==> config.mk <==
export PLATFORM = asap7
export DESIGN_NAME = mem_write_arbiter_flat
export DESIGN_NICKNAME = d
export VERILOG_FILES = /design/src/rtl/mem_write_arbiter_if.sv /design/src/rtl/mem_write_arbiter.sv /design/src/flat_wrapper.sv
export SDC_FILE = /design/constraint.sdc
export NUM_CORES = 1
export LEC_CHECK = 0
export CAP_MARGIN = 20
export CELL_PAD_IN_SITES_DETAIL_PLACEMENT = 1
export CELL_PAD_IN_SITES_GLOBAL_PLACEMENT = 1
export CORE_UTILIZATION = 53
export CORNER = TC
export DETAILED_ROUTE_END_ITERATION = 12
export DONT_BUFFER_PORTS = 1
export PLACE_DENSITY = 0.93
export SYNTH_ARGS = -nofsm -noshare
export SYNTH_HDL_FRONTEND = slang
export SYNTH_SLANG_ARGS = --single-unit
==> constraint.sdc <==
# times in ps, capacitances in fF
create_clock -name clock -period 663 [get_ports clock]
set_clock_uncertainty 15 [all_clocks]
set_input_delay 132.6 -clock clock [delete_from_list [all_inputs] [get_ports clock]]
set_output_delay 132.6 -clock clock [all_outputs]
set_load 2 [all_outputs]
==> src/rtl/mem_write_arbiter_if.sv <==
// ---------------------------------------------------------------------------
// mem_write_arbiter_if
//
// Purpose: groups the two requester channels and the shared driver-memory
// write bus of mem_write_arbiter into one bundle.
//
// Signals:
//   write_window          backend idle, driver memories may be written
//   a_req / b_req         write requests (A = host command, B = pattern load)
//   a_driver / b_driver   target driver index (3 bits)
//   a_addr / b_addr       memory word address (7 bits)
//   a_data / b_data       write data (16 bits)
//   a_ack / b_ack         one-cycle completion pulse to the granted requester
//   mem_address           shared memory address
//   data_out              shared write data
//   mem_write_n           per-driver active-low write strobe
//   busy                  arbiter is inside a transaction
//   last_grant            0 = A granted last, 1 = B granted last
//   drv_err               pulse with ack when the driver index was out of range
//
// Modports:
//   master  requester / environment side
//   slave   arbiter side
// ---------------------------------------------------------------------------
interface mem_write_arbiter_if #(
   parameter int NUM_OF_DRIVERS = 8
);

   logic                      write_window;
   logic                      a_req;
   logic                      b_req;
   logic [2:0]                a_driver;
   logic [2:0]                b_driver;
   logic [6:0]                a_addr;
   logic [6:0]                b_addr;
   logic [15:0]               a_data;
   logic [15:0]               b_data;
   logic                      a_ack;
   logic                      b_ack;
   logic [6:0]                mem_address;
   logic [15:0]               data_out;
   logic [NUM_OF_DRIVERS-1:0] mem_write_n;
   logic                      busy;
   logic                      last_grant;
   logic                      drv_err;

   modport master (
      output write_window,
      output a_req, b_req,
      output a_driver, b_driver,
      output a_addr, b_addr,
      output a_data, b_data,
      input  a_ack, b_ack,
      input  mem_address, data_out, mem_write_n,
      input  busy, last_grant, drv_err
   );

   modport slave (
      input  write_window,
      input  a_req, b_req,
      input  a_driver, b_driver,
      input  a_addr, b_addr,
      input  a_data, b_data,
      output a_ack, b_ack,
      output mem_address, data_out, mem_write_n,
      output busy, last_grant, drv_err
   );

endinterface

==> src/rtl/mem_write_arbiter.sv <==
// ---------------------------------------------------------------------------
// mem_write_arbiter
//
// Purpose: arbitrates between two write requesters (A: host command path,
// B: pattern load engine) for a set of driver memories sharing one address
// and data bus. A transaction is granted only while write_window is high,
// then walks SETUP -> WRITE -> HOLD (one cycle each) and returns to IDLE.
// Simultaneous requests are resolved round-robin using last_grant.
//
// Ports:
//   clock        single clock
//   reset_n      asynchronous active-low reset
//   bus          mem_write_arbiter_if.slave (requester channels + memory bus)
//   write_count  16-bit saturating count of valid writes
//                (present only when MEM_WRITE_COUNT_EN is defined)
//
// Parameter:
//   NUM_OF_DRIVERS  number of driver memories / width of mem_write_n;
//                   must match the NUM_OF_DRIVERS of the connected interface.
//
// Optional feature macro: MEM_WRITE_COUNT_EN
// ---------------------------------------------------------------------------
module mem_write_arbiter #(
   parameter int NUM_OF_DRIVERS = 8
) (
   input  logic               clock,
   input  logic               reset_n,
   mem_write_arbiter_if.slave bus
`ifdef MEM_WRITE_COUNT_EN
   ,
   output logic [15:0]        write_count
`endif
);

   typedef enum logic [1:0] {
      IDLE  = 2'd0,
      SETUP = 2'd1,
      WRITE = 2'd2,
      HOLD  = 2'd3
   } state_t;

   state_t                    state;
   state_t                    next_state;

   // Arbitration result for the current cycle
   logic                      grant_en;
   logic                      grant_b;
   logic [2:0]                grant_driver;
   logic [6:0]                grant_addr;
   logic [15:0]               grant_data;

   // Payload captured at grant
   logic                      sel_b;
   logic [2:0]                lat_driver;
   logic [6:0]                lat_addr;
   logic [15:0]               lat_data;
   logic                      last_grant_q;
   logic                      driver_valid;

   // Registered outputs and their next values
   logic [NUM_OF_DRIVERS-1:0] strobe_q;
   logic [NUM_OF_DRIVERS-1:0] strobe_next;
   logic                      a_ack_q;
   logic                      b_ack_q;
   logic                      drv_err_q;
   logic                      busy_q;
   logic                      a_ack_next;
   logic                      b_ack_next;
   logic                      drv_err_next;
   logic                      busy_next;

   assign driver_valid = (int'(lat_driver) < NUM_OF_DRIVERS);

   // Next-state logic and arbitration. A grant is only possible from IDLE
   // with the window open; on a tie the requester that did not win last
   // time is chosen, so last_grant resetting to 1 lets A win the first tie.
   always_comb begin
      next_state   = state;
      grant_en     = 1'b0;
      grant_b      = 1'b0;
      grant_driver = 3'd0;
      grant_addr   = 7'd0;
      grant_data   = 16'd0;

      case (state)
         IDLE: begin
            if (bus.write_window && (bus.a_req || bus.b_req)) begin
               grant_en = 1'b1;
               if (bus.a_req && bus.b_req) begin
                  grant_b = ~last_grant_q;
               end else begin
                  grant_b = bus.b_req;
               end
               next_state = SETUP;
            end
         end
         SETUP:   next_state = WRITE;
         WRITE:   next_state = HOLD;
         HOLD:    next_state = IDLE;
         default: next_state = IDLE;
      endcase

      if (grant_b) begin
         grant_driver = bus.b_driver;
         grant_addr   = bus.b_addr;
         grant_data   = bus.b_data;
      end else begin
         grant_driver = bus.a_driver;
         grant_addr   = bus.a_addr;
         grant_data   = bus.a_data;
      end
   end

   // Output decode from the state being entered, so every output is a
   // flop and lines up with the state it belongs to. The strobe only fires
   // for an in-range driver index; out-of-range writes complete silently
   // apart from drv_err.
   always_comb begin
      strobe_next  = '1;
      a_ack_next   = 1'b0;
      b_ack_next   = 1'b0;
      drv_err_next = 1'b0;
      busy_next    = (next_state != IDLE);

      if (next_state == WRITE && driver_valid) begin
         for (int i = 0; i < NUM_OF_DRIVERS; i++) begin
            if (int'(lat_driver) == i) begin
               strobe_next[i] = 1'b0;
            end
         end
      end

      if (next_state == HOLD) begin
         a_ack_next   = ~sel_b;
         b_ack_next   = sel_b;
         drv_err_next = ~driver_valid;
      end
   end

   // State register
   always_ff @(posedge clock or negedge reset_n) begin
      if (!reset_n) begin
         state <= IDLE;
      end else begin
         state <= next_state;
      end
   end

   // Payload capture at grant. mem_address/data_out come straight from
   // these registers, which is what makes them hold their value in IDLE.
   always_ff @(posedge clock or negedge reset_n) begin
      if (!reset_n) begin
         sel_b        <= 1'b0;
         lat_driver   <= 3'd0;
         lat_addr     <= 7'd0;
         lat_data     <= 16'd0;
         last_grant_q <= 1'b1;
      end else if (grant_en) begin
         sel_b        <= grant_b;
         lat_driver   <= grant_driver;
         lat_addr     <= grant_addr;
         lat_data     <= grant_data;
         last_grant_q <= grant_b;
      end
   end

   // Output registers
   always_ff @(posedge clock or negedge reset_n) begin
      if (!reset_n) begin
         strobe_q  <= '1;
         a_ack_q   <= 1'b0;
         b_ack_q   <= 1'b0;
         drv_err_q <= 1'b0;
         busy_q    <= 1'b0;
      end else begin
         strobe_q  <= strobe_next;
         a_ack_q   <= a_ack_next;
         b_ack_q   <= b_ack_next;
         drv_err_q <= drv_err_next;
         busy_q    <= busy_next;
      end
   end

   assign bus.mem_address = lat_addr;
   assign bus.data_out    = lat_data;
   assign bus.mem_write_n = strobe_q;
   assign bus.a_ack       = a_ack_q;
   assign bus.b_ack       = b_ack_q;
   assign bus.drv_err     = drv_err_q;
   assign bus.busy        = busy_q;
   assign bus.last_grant  = last_grant_q;

`ifdef MEM_WRITE_COUNT_EN
   logic [15:0] count_q;

   // Counts each WRITE cycle that actually strobes a memory; sticks at max
   always_ff @(posedge clock or negedge reset_n) begin
      if (!reset_n) begin
         count_q <= 16'd0;
      end else if (state == WRITE && driver_valid && count_q != 16'hFFFF) begin
         count_q <= count_q + 16'd1;
      end
   end

   assign write_count = count_q;
`endif

endmodule

==> src/flat_wrapper.sv <==
// flat-port wrapper written by rule: the top's interface ports become plain ports
module mem_write_arbiter_flat 
#(
   parameter int NUM_OF_DRIVERS = 8
)
  (clock, reset_n, bus_write_window, bus_a_req, bus_b_req, bus_a_driver, bus_b_driver, bus_a_addr, bus_b_addr, bus_a_data, bus_b_data, bus_a_ack, bus_b_ack, bus_mem_address, bus_data_out, bus_mem_write_n, bus_busy, bus_last_grant, bus_drv_err);
  mem_write_arbiter_if #(.NUM_OF_DRIVERS(NUM_OF_DRIVERS)) bus_i ();
  input  logic clock;
  input  logic reset_n;
  input wire logic [$bits(bus_i.write_window)-1:0] bus_write_window;
  input wire logic [$bits(bus_i.a_req)-1:0] bus_a_req;
  input wire logic [$bits(bus_i.b_req)-1:0] bus_b_req;
  input wire logic [$bits(bus_i.a_driver)-1:0] bus_a_driver;
  input wire logic [$bits(bus_i.b_driver)-1:0] bus_b_driver;
  input wire logic [$bits(bus_i.a_addr)-1:0] bus_a_addr;
  input wire logic [$bits(bus_i.b_addr)-1:0] bus_b_addr;
  input wire logic [$bits(bus_i.a_data)-1:0] bus_a_data;
  input wire logic [$bits(bus_i.b_data)-1:0] bus_b_data;
  output wire logic [$bits(bus_i.a_ack)-1:0] bus_a_ack;
  output wire logic [$bits(bus_i.b_ack)-1:0] bus_b_ack;
  output wire logic [$bits(bus_i.mem_address)-1:0] bus_mem_address;
  output wire logic [$bits(bus_i.data_out)-1:0] bus_data_out;
  output wire logic [$bits(bus_i.mem_write_n)-1:0] bus_mem_write_n;
  output wire logic [$bits(bus_i.busy)-1:0] bus_busy;
  output wire logic [$bits(bus_i.last_grant)-1:0] bus_last_grant;
  output wire logic [$bits(bus_i.drv_err)-1:0] bus_drv_err;
  assign bus_i.write_window = bus_write_window;
  assign bus_i.a_req = bus_a_req;
  assign bus_i.b_req = bus_b_req;
  assign bus_i.a_driver = bus_a_driver;
  assign bus_i.b_driver = bus_b_driver;
  assign bus_i.a_addr = bus_a_addr;
  assign bus_i.b_addr = bus_b_addr;
  assign bus_i.a_data = bus_a_data;
  assign bus_i.b_data = bus_b_data;
  assign bus_a_ack = bus_i.a_ack;
  assign bus_b_ack = bus_i.b_ack;
  assign bus_mem_address = bus_i.mem_address;
  assign bus_data_out = bus_i.data_out;
  assign bus_mem_write_n = bus_i.mem_write_n;
  assign bus_busy = bus_i.busy;
  assign bus_last_grant = bus_i.last_grant;
  assign bus_drv_err = bus_i.drv_err;
  mem_write_arbiter #(.NUM_OF_DRIVERS(NUM_OF_DRIVERS)) u_core (.clock(clock), .reset_n(reset_n), .bus(bus_i));
endmodule
==> asap7_excerpts/config.mk <==
# Some lines of asap7/config.mk
# A value set with ?= is a default, which the design's own settings replace.
export DONT_USE_CELLS          = *x1p*_ASAP7* *xp*_ASAP7*
export DONT_USE_CELLS          += SDF* ICG*
export MIN_ROUTING_LAYER       ?= M2
export MIN_CLK_ROUTING_LAYER   ?= M4
export MAX_ROUTING_LAYER       ?= M7
==> asap7_excerpts/tech.lef <==
# Some lines of asap7/lef/asap7_tech_1x_201209.lef
LAYER M2
  TYPE ROUTING ;
  DIRECTION HORIZONTAL ;
  WIDTH 0.018 ;
  PITCH 0.045 0.036 ;
END M2
LAYER M3
  TYPE ROUTING ;
  DIRECTION VERTICAL ;
  PITCH 0.036 ;
  WIDTH 0.018 ;
END M3
LAYER M4
  TYPE ROUTING ;
  DIRECTION HORIZONTAL ;
  PITCH 0.048 ;
  WIDTH 0.024 ;
END M4
LAYER M5
  TYPE ROUTING ;
  DIRECTION VERTICAL ;
  PITCH 0.048 ;
  WIDTH 0.024 ;
END M5
LAYER M6
  TYPE ROUTING ;
  DIRECTION HORIZONTAL ;
  PITCH 0.064 ;
  WIDTH 0.032 ;
END M6
LAYER M7
  TYPE ROUTING ;
  DIRECTION VERTICAL ;
  PITCH 0.064 ;
  WIDTH 0.032 ;
  TYPE ROUTING ;
  DIRECTION VERTICAL ;
END M7
# Some lines of asap7/lef/asap7sc7p5t_28_R_1x_220121a.lef
SITE asap7sc7p5t
  CLASS CORE ;
  SIZE 0.054 BY 0.270 ;
END asap7sc7p5t
==> asap7_excerpts/setRC.tcl <==
# Some lines of asap7/setRC.tcl
# kohm/um and fF/um, for estimates until the routed wires are extracted.
set_layer_rc -layer M2 -resistance 4.62311E-02 -capacitance 1.84542E-01
set_layer_rc -layer M3 -resistance 3.63251E-02 -capacitance 1.53955E-01
set_layer_rc -layer M4 -resistance 2.03083E-02 -capacitance 1.89434E-01
set_layer_rc -layer M5 -resistance 1.93005E-02 -capacitance 1.71593E-01
set_layer_rc -layer M6 -resistance 1.18619E-02 -capacitance 1.76146E-01
set_layer_rc -layer M7 -resistance 1.25311E-02 -capacitance 1.47030E-01
set_wire_rc -signal -resistance 3.23151E-02 -capacitance 1.73323E-01
set_wire_rc -clock -resistance 5.13971E-02 -capacitance 1.44549E-01
==> asap7_excerpts/cells.lib <==
/* An excerpt, not the whole library; the values are those that the flow read. Cells: for some kinds
   of gate, the type with the most total area after synthesis. It also covers part of the worst
   setup path after synthesis. Delay tables are given for some arcs of that path. Units and nominal
   conditions, the same in each file, are given once. Other cells, attributes and tables are
   omitted. */
/* asap7/lib/NLDM/asap7sc7p5t_AO_RVT_TT_nldm_211120.lib.gz */
library (asap7sc7p5t_AO_RVT_TT_nldm_211120) {
  delay_model : table_lookup;
  capacitive_load_unit (1,ff);
  leakage_power_unit : "1pW";
  time_unit : "1ps";
  voltage_unit : "1V";
  nom_temperature : 25;
  nom_voltage : 0.7;
  operating_conditions (PVT_0P7V_25C) {
    process : 1;
    temperature : 25;
    voltage : 0.7;
  }
  cell (AO21x1_ASAP7_75t_R) {
    area : 0.08748;
    leakage_power () {
      value : 121.333;
    }
    pin (Y) {
      direction : output;
      function : "(A1 * A2) + (B)";
      max_capacitance : 46.08;
    }
    pin (A1) {
      direction : input;
      capacitance : 0.556025;
    }
    pin (A2) {
      direction : input;
      capacitance : 0.57002;
    }
    pin (B) {
      direction : input;
      capacitance : 0.570737;
    }
  }
}
/* asap7/lib/NLDM/asap7sc7p5t_INVBUF_RVT_TT_nldm_220122.lib.gz */
library (asap7sc7p5t_INVBUF_RVT_TT_nldm_211120) {
  lu_table_template (delay_template_7x7_x1) {
    variable_1 : input_net_transition;
    variable_2 : total_output_net_capacitance;
  }
  cell (BUFx12f_ASAP7_75t_R) {
    area : 0.26244;
    pin (Y) {
      direction : output;
      function : "A";
      max_capacitance : 368.64;
      timing () {
        related_pin : "A";
        timing_sense : positive_unate;
        timing_type : combinational;
        cell_rise (delay_template_7x7_x1) {
          index_1 ("5, 10, 20, 40, 80, 160, 320");
          index_2 ("5.76, 11.52, 23.04, 46.08, 92.16, 184.32, 368.64");
          values ( \
            "15.1862, 17.7752, 22.2719, 30.6077, 46.8387, 79.0733, 143.455", \
            "16.961, 19.547, 24.0485, 32.4115, 48.6556, 80.9249, 145.258", \
            "20.194, 22.7676, 27.2723, 35.6106, 51.8465, 84.1, 148.491", \
            "25.062, 27.7024, 32.2982, 40.6709, 56.8764, 89.1262, 153.534", \
            "31.7529, 34.5034, 39.1339, 47.5545, 63.868, 96.2138, 160.479", \
            "40.5799, 43.5814, 48.4611, 56.9025, 73.1442, 105.411, 169.9", \
            "51.7309, 55.1891, 60.4784, 69.1332, 85.4139, 117.54, 181.874" \
          );
        }
      }
    }
    pin (A) {
      direction : input;
      capacitance : 2.34288;
    }
  }
}
/* asap7/lib/NLDM/asap7sc7p5t_OA_RVT_TT_nldm_211120.lib.gz */
library (asap7sc7p5t_OA_RVT_TT_nldm_211120) {
  lu_table_template (delay_template_7x7_x1) {
    variable_1 : input_net_transition;
    variable_2 : total_output_net_capacitance;
  }
  cell (OA211x2_ASAP7_75t_R) {
    area : 0.11664;
    leakage_power () {
      value : 158.446;
    }
    pin (Y) {
      direction : output;
      function : "(A1 * B * C) + (A2 * B * C)";
      max_capacitance : 92.16;
    }
    pin (A1) {
      direction : input;
      capacitance : 0.488092;
    }
    pin (A2) {
      direction : input;
      capacitance : 0.516908;
    }
    pin (B) {
      direction : input;
      capacitance : 0.393812;
    }
    pin (C) {
      direction : input;
      capacitance : 0.404454;
    }
  }
  cell (OA31x2_ASAP7_75t_R) {
    area : 0.2187;
    pin (Y) {
      direction : output;
      function : "(A1 * B1) + (A2 * B1) + (A3 * B1)";
      max_capacitance : 92.16;
      timing () {
        related_pin : "A1";
        timing_sense : positive_unate;
        timing_type : combinational;
        cell_rise (delay_template_7x7_x1) {
          index_1 ("5, 10, 20, 40, 80, 160, 320");
          index_2 ("1.44, 2.88, 5.76, 11.52, 23.04, 46.08, 92.16");
          values ( \
            "27.7144, 31.7288, 38.4731, 50.5846, 73.7354, 119.524, 210.814", \
            "29.1432, 33.15, 39.908, 52.0268, 75.1708, 120.955, 212.251", \
            "32.2112, 36.2225, 42.9794, 55.0856, 78.2454, 124.036, 215.332", \
            "38.744, 42.7384, 49.4317, 61.4898, 84.6528, 130.454, 221.752", \
            "48.8589, 52.9174, 59.7729, 71.9929, 95.2222, 141.029, 232.328", \
            "63.0515, 67.3763, 74.3398, 86.5753, 109.792, 155.932, 247.204", \
            "82.9776, 87.7641, 95.0835, 107.47, 130.645, 176.516, 268.648" \
          );
        }
      }
    }
    pin (A1) {
      direction : input;
      capacitance : 0.881756;
    }
    pin (A2) {
      direction : input;
      capacitance : 0.886317;
    }
    pin (A3) {
      direction : input;
      capacitance : 1.06364;
    }
    pin (B1) {
      direction : input;
      capacitance : 0.5018;
    }
  }
}
/* asap7/lib/NLDM/asap7sc7p5t_SEQ_RVT_TT_nldm_220123.lib */
library (asap7sc7p5t_SEQ_RVT_TT_nldm_220123) {
  cell (DFFASRHQNx1_ASAP7_75t_R) {
    area : 0.37908;
    leakage_power () {
      value : 288.555;
    }
    pin (QN) {
      direction : output;
      function : "IQN";
      max_capacitance : 46.08;
    }
    pin (CLK) {
      direction : input;
      capacitance : 0.462899;
    }
    pin (D) {
      direction : input;
      capacitance : 0.561679;
    }
    pin (RESETN) {
      direction : input;
      capacitance : 0.73979;
    }
    pin (SETN) {
      direction : input;
      capacitance : 1.07945;
    }
    ff (IQN,IQNN) {
      clear : "!SETN";
      clocked_on : "CLK";
      next_state : "!D";
      preset : "!RESETN";
    }
  }
}
/* asap7/lib/NLDM/asap7sc7p5t_SIMPLE_RVT_TT_nldm_211120.lib.gz */
library (asap7sc7p5t_SIMPLE_RVT_TT_nldm_211120) {
  lu_table_template (delay_template_7x7_x1) {
    variable_1 : input_net_transition;
    variable_2 : total_output_net_capacitance;
  }
  cell (OR2x2_ASAP7_75t_R) {
    area : 0.08748;
    pin (Y) {
      direction : output;
      function : "(A) + (B)";
      max_capacitance : 92.16;
      timing () {
        related_pin : "A";
        timing_sense : positive_unate;
        timing_type : combinational;
        cell_fall (delay_template_7x7_x1) {
          index_1 ("5, 10, 20, 40, 80, 160, 320");
          index_2 ("1.44, 2.88, 5.76, 11.52, 23.04, 46.08, 92.16");
          values ( \
            "23.2918, 26.7255, 32.4017, 42.4112, 61.4513, 99.0137, 173.956", \
            "24.6665, 28.09, 33.7801, 43.8243, 62.8844, 100.444, 175.38", \
            "27.2694, 30.695, 36.3814, 46.4346, 65.4767, 103.042, 177.969", \
            "31.9169, 35.3714, 41.1203, 51.1075, 70.1353, 107.706, 182.579", \
            "38.7276, 42.3863, 48.3044, 58.5858, 77.6791, 115.239, 190.132", \
            "48.0485, 51.9842, 58.2556, 68.774, 88.0652, 125.72, 200.74", \
            "60.8858, 65.2665, 72.0401, 82.9915, 102.564, 140.017, 214.952" \
          );
        }
      }
    }
    pin (A) {
      direction : input;
      capacitance : 0.506717;
    }
    pin (B) {
      direction : input;
      capacitance : 0.520764;
    }
  }
}
The excerpt's cells in the synthesized netlist
- cells by type (cell ; number ; area of all instances (µm²)):
    DFFASRHQNx1 ; 41 ; 15.542
    OA211x2 ; 53 ; 6.182
    OA31x2 ; 26 ; 5.686
    AO21x1 ; 29 ; 2.537
    BUFx12f ; 2 ; 0.525
    OR2x2 ; 1 ; 0.087
    types not in the excerpt (14) ; 86 ; 5.584
    all cells ; 238 ; 36.144

Cell delays on the worst setup path before layout
OpenSTA, ideal clock, no wires.
- kind: input port to flip-flop
- arrival at the input port: 132.6 ps
- arc by arc (cell ; arc ; edge in and out ; input slew (ps) ; load (fF) ; cell delay (ps)):
    BUFx6f ; A to Y ; fall to fall ; 0.0 ; 5.12 ; 15.8
    OR2x2 ; A to Y ; fall to fall ; 10.5 ; 1.20 ; 24.2
    BUFx6f ; A to Y ; fall to fall ; 10.4 ; 7.10 ; 21.0
    NAND2x2 ; B to Y ; fall to rise ; 12.7 ; 2.97 ; 14.5
    BUFx12f ; A to Y ; rise to rise ; 21.8 ; 10.13 ; 22.6
    BUFx12f ; A to Y ; rise to rise ; 13.1 ; 8.45 ; 19.2
    OA31x2 ; A1 to Y ; rise to rise ; 11.6 ; 0.56 ; 27.2
- data arrival time: 277.0 ps
- required time: 629.0 ps
- slack: 352.0 ps

==> flow_summary_export.csv <==
group,metric,value,unit
outcome,status,"complete, no violations",
drt,route.m4.wl,94,um
floorplanning,dieArea,105.2,um^2
synth,synth_common_cells,"OA211x2 (53), INVx1 (43), DFFASRHQNx1 (41), AO21x1 (29), OA31x2 (26)",
timing,fin_crit_sh,62.56,%
timing,setup_viol,0,
final_layout,fin_nets,317,
setup_path,cp-endpoint,"u_core.bus.data_out[9]",
clock_tree,cts-hold-fix-buffers,0,
clock_tree,cts_tree,"done",
setup_path,required,686,ps
grt,grt.total_usage,9.131,%
setup_path,r2r_setup_slack,248,ps
setup_path,reg2reg_to,"u_core.bus.data_out[9]",
final_layout,area_growth,4.760,%
clock_tree,cts_root_buffer,"BUFx2",
drt,viasPerCell,7.393,
timing,final.setup.tns,0,ps
drt,dr_total_vias,2373,
final_layout,post-route-util,56.95,%
synth,yosys_warnings,1,
drt,drtAntennaViolNets,0,
power,p_leak,21.20,nW
timing,finalCriticalPeriod,414.8,ps
grt,grt.overflow.total,0,
placed_design,gp_congestion,0.5420,
drt,wl_m2,224,um
floorplanning,coreArea,66.48,um^2
synth,syn_inst,238,
drt,wl_m3,358,um
timing,final_hold_viol_count,0,
grt,grt_first_pass_wirelength,1.170,mm
floorplanning,die_w,10.26,um
floorplanning,die_h,10.26,um
drt,drtPass1Iterations,4,
drt,first_iter_violations,78,
min_path,worstHoldPathType,"in2async",
clock_tree,ctsResizeCount,0,
placed_design,dp_slack,220.4,ps
synth,yosysUniqueCellTypes,20,
floorplanning,start_util,54.36,%
final_layout,layout-drive-gt1-share,34.87,%
final_layout,final-seq-area,15.54,um^2
synth,avgSynthCellArea,0.1519,um^2
synth,ys_ff_latch,41,
grt,grt_pass1_vias,2320,
setup_path,arrival,438,ps
timing,layout_setup_ws,248.2,ps
timing,fmaxAchievable,2.411,GHz
synth,synth_top_area_share,43.00,%
power,ir_drop,0.001638,V
setup_path,crit_start,"u_core.state[0]",
timing,drv_slew,0,
setup_path,crit_path_end_kind,"flip-flop",
synth,ys_top_cells_by_area,"DFFASRHQNx1 (43%), OA211x2 (17%), OA31x2 (16%)",
clock_tree,cts_max_level,2,
synth,synthesis.area,36.14,um^2
drt,wl,768,um
clock_tree,clock-sinks,41,
setup_path,critPathMaxFanout,29,
clock_tree,clk_pin_slew,42,ps
setup_path,r2r-start,"u_core.state[0]",
clock_tree,cts_setup_buffers,0,
synth,ys_seq_area_share,43.00,%
setup_path,crit_type,"reg2reg",
power,powerDensity,8653,nW/um^2
timing,maxSlewHeadroom,32.50,%
clock_tree,insertion_delay,56,ps
synth,synth.most_common_cell,"OA211x2",
final_layout,antenna_cells,0,
clock_tree,cts_buffer_depth,2,
setup_path,worstRegToRegCells,3,
run,cap_viol_max_count,0,
placed_design,hpwl,543.4,um
synth,synth-main-ff-cell,"DFFASRHQNx1",
timing,grt_setup_unrepaired,"no",
grt,grt_max_degree,42,
final_layout,fillCellCount,448,
setup_path,cp-start-kind,"flip-flop",
synth,yosys.area.top_type,"DFFASRHQNx1",
floorplanning,num_io_pins,93,
final_layout,multi_input_area,16.17,um^2
clock_tree,numCtsBuffers,5,
drt,wire_per_inst,2.393,um
timing,worst_slew_pin_slew,216.0,ps
synth,synthArstFlopShare,100.0,%
drt,drc,0,
placed_design,io_buffers,0,
floorplanning,fp-row-count,30,
[per-stage QoR]
| stage | hold WS [ps] | cells | cell area (um^2) | power [mW] |
|---|---|---|---|---|
| 6_report | 28.29 | 321 | 37.86 | 0.3276 |
| 5_1_grt | 23.53 | 321 | 37.86 | 0.3391 |
| 4_1_cts | 27.31 | 321 | 37.86 | 0.3288 |
| 3_5_place_dp | 51.70 | 313 | 37.24 | 0.2946 |
| 3_3_place_gp | 48.76 | 313 | 37.24 | 0.2909 |
| 2_1_floorplan | 47.73 | 278 | 37.89 | 0.2897 |
[cell usage in the layout, fill, tap and decap left out]
cell type and instances:
INVx6 1, OR3x1 9, BUFx2 5, TIEHIx1 41, INVx3 2, AND5x1 1, OR2x2 1, NAND2x2 1
OA31x2 26, OA211x2 53, INVx1 43, XOR2x2 1, TIELOx1 1, DFFASRHQNx1 41, NAND2x1 1, AO21x1 29
INVx2 1, OAI21x1 1, AND3x1 3
[worst max-delay path, cell delays in order, from the launching register on]
cell and delay [ps]:
DFFASRHQNx1 87, AND3x1 93, NAND2x2 125, OA31x2 63
[area by class of cell]
cell class              instances  area share, %
multi-input cells             126          42.70
flip-flops and latches         41          41.05
inverters                      44          5.121
tie cells                      42          4.852
well taps                      60          4.621
clock buffers                   5         0.9626
clock inverters                 3         0.6931
[sequential cells by signal, indices dropped and copies added, names as in the netlist]
signal                  count
u_core.bus.a_ack            1
u_core.bus.b_ack            1
u_core.bus.busy             1
u_core.bus.data_out        16
u_core.bus.last_grant       1
u_core.bus.mem_address      7
u_core.bus.mem_write_n      8
u_core.lat_driver           3
u_core.sel_b                1
u_core.state                2
[how the worst min path moves through the flow]
stage,startpoint,to,slack [ps],depth (start not counted)
2_1_floorplan,u_core.sel_b,u_core.bus.a_ack,48,1
3_3_place_gp,u_core.sel_b,u_core.bus.a_ack,49,1
3_5_place_dp,u_core.sel_b,u_core.bus.a_ack,52,1
4_1_cts,reset_n,u_core.bus.data_out[6],27,0
5_1_grt,reset_n,u_core.bus.last_grant,24,0
6_report,reset_n,u_core.bus.data_out[14],28,0
[kinds of logic (layout without fill, tap and decap cells)]
logic type      Yosys count  count (layout)  share of synthesized area, %
simple gates             16              16                         4.115
flops                    41              41                         43.00
compound gates          109             109                         40.18
xor+xnor                  1               1                        0.4437
buf+inv                  69              52                         12.02
other cells               2              42                        0.2420
[metal layers]
metal  vias to the layer above  part of all wire [%]  GRT usage (%)
M1                         847                     -              -
M4                          76                    12          4.100
M2                        1250                    29          17.13
M7                           -                     0              0
M3                         200                    47          17.84
M5                           0                    12          6.089
M6                           0                     0              0
[report_power, final]
part	total [mW]	switching, mW	internal, mW
Sequential	0.141	0.0212	0.120
Clock	0.0362	0.0262	0.0101
Combinational	0.150	0.0761	0.0742
No activity file was read; power rests on OpenSTA's default activity.
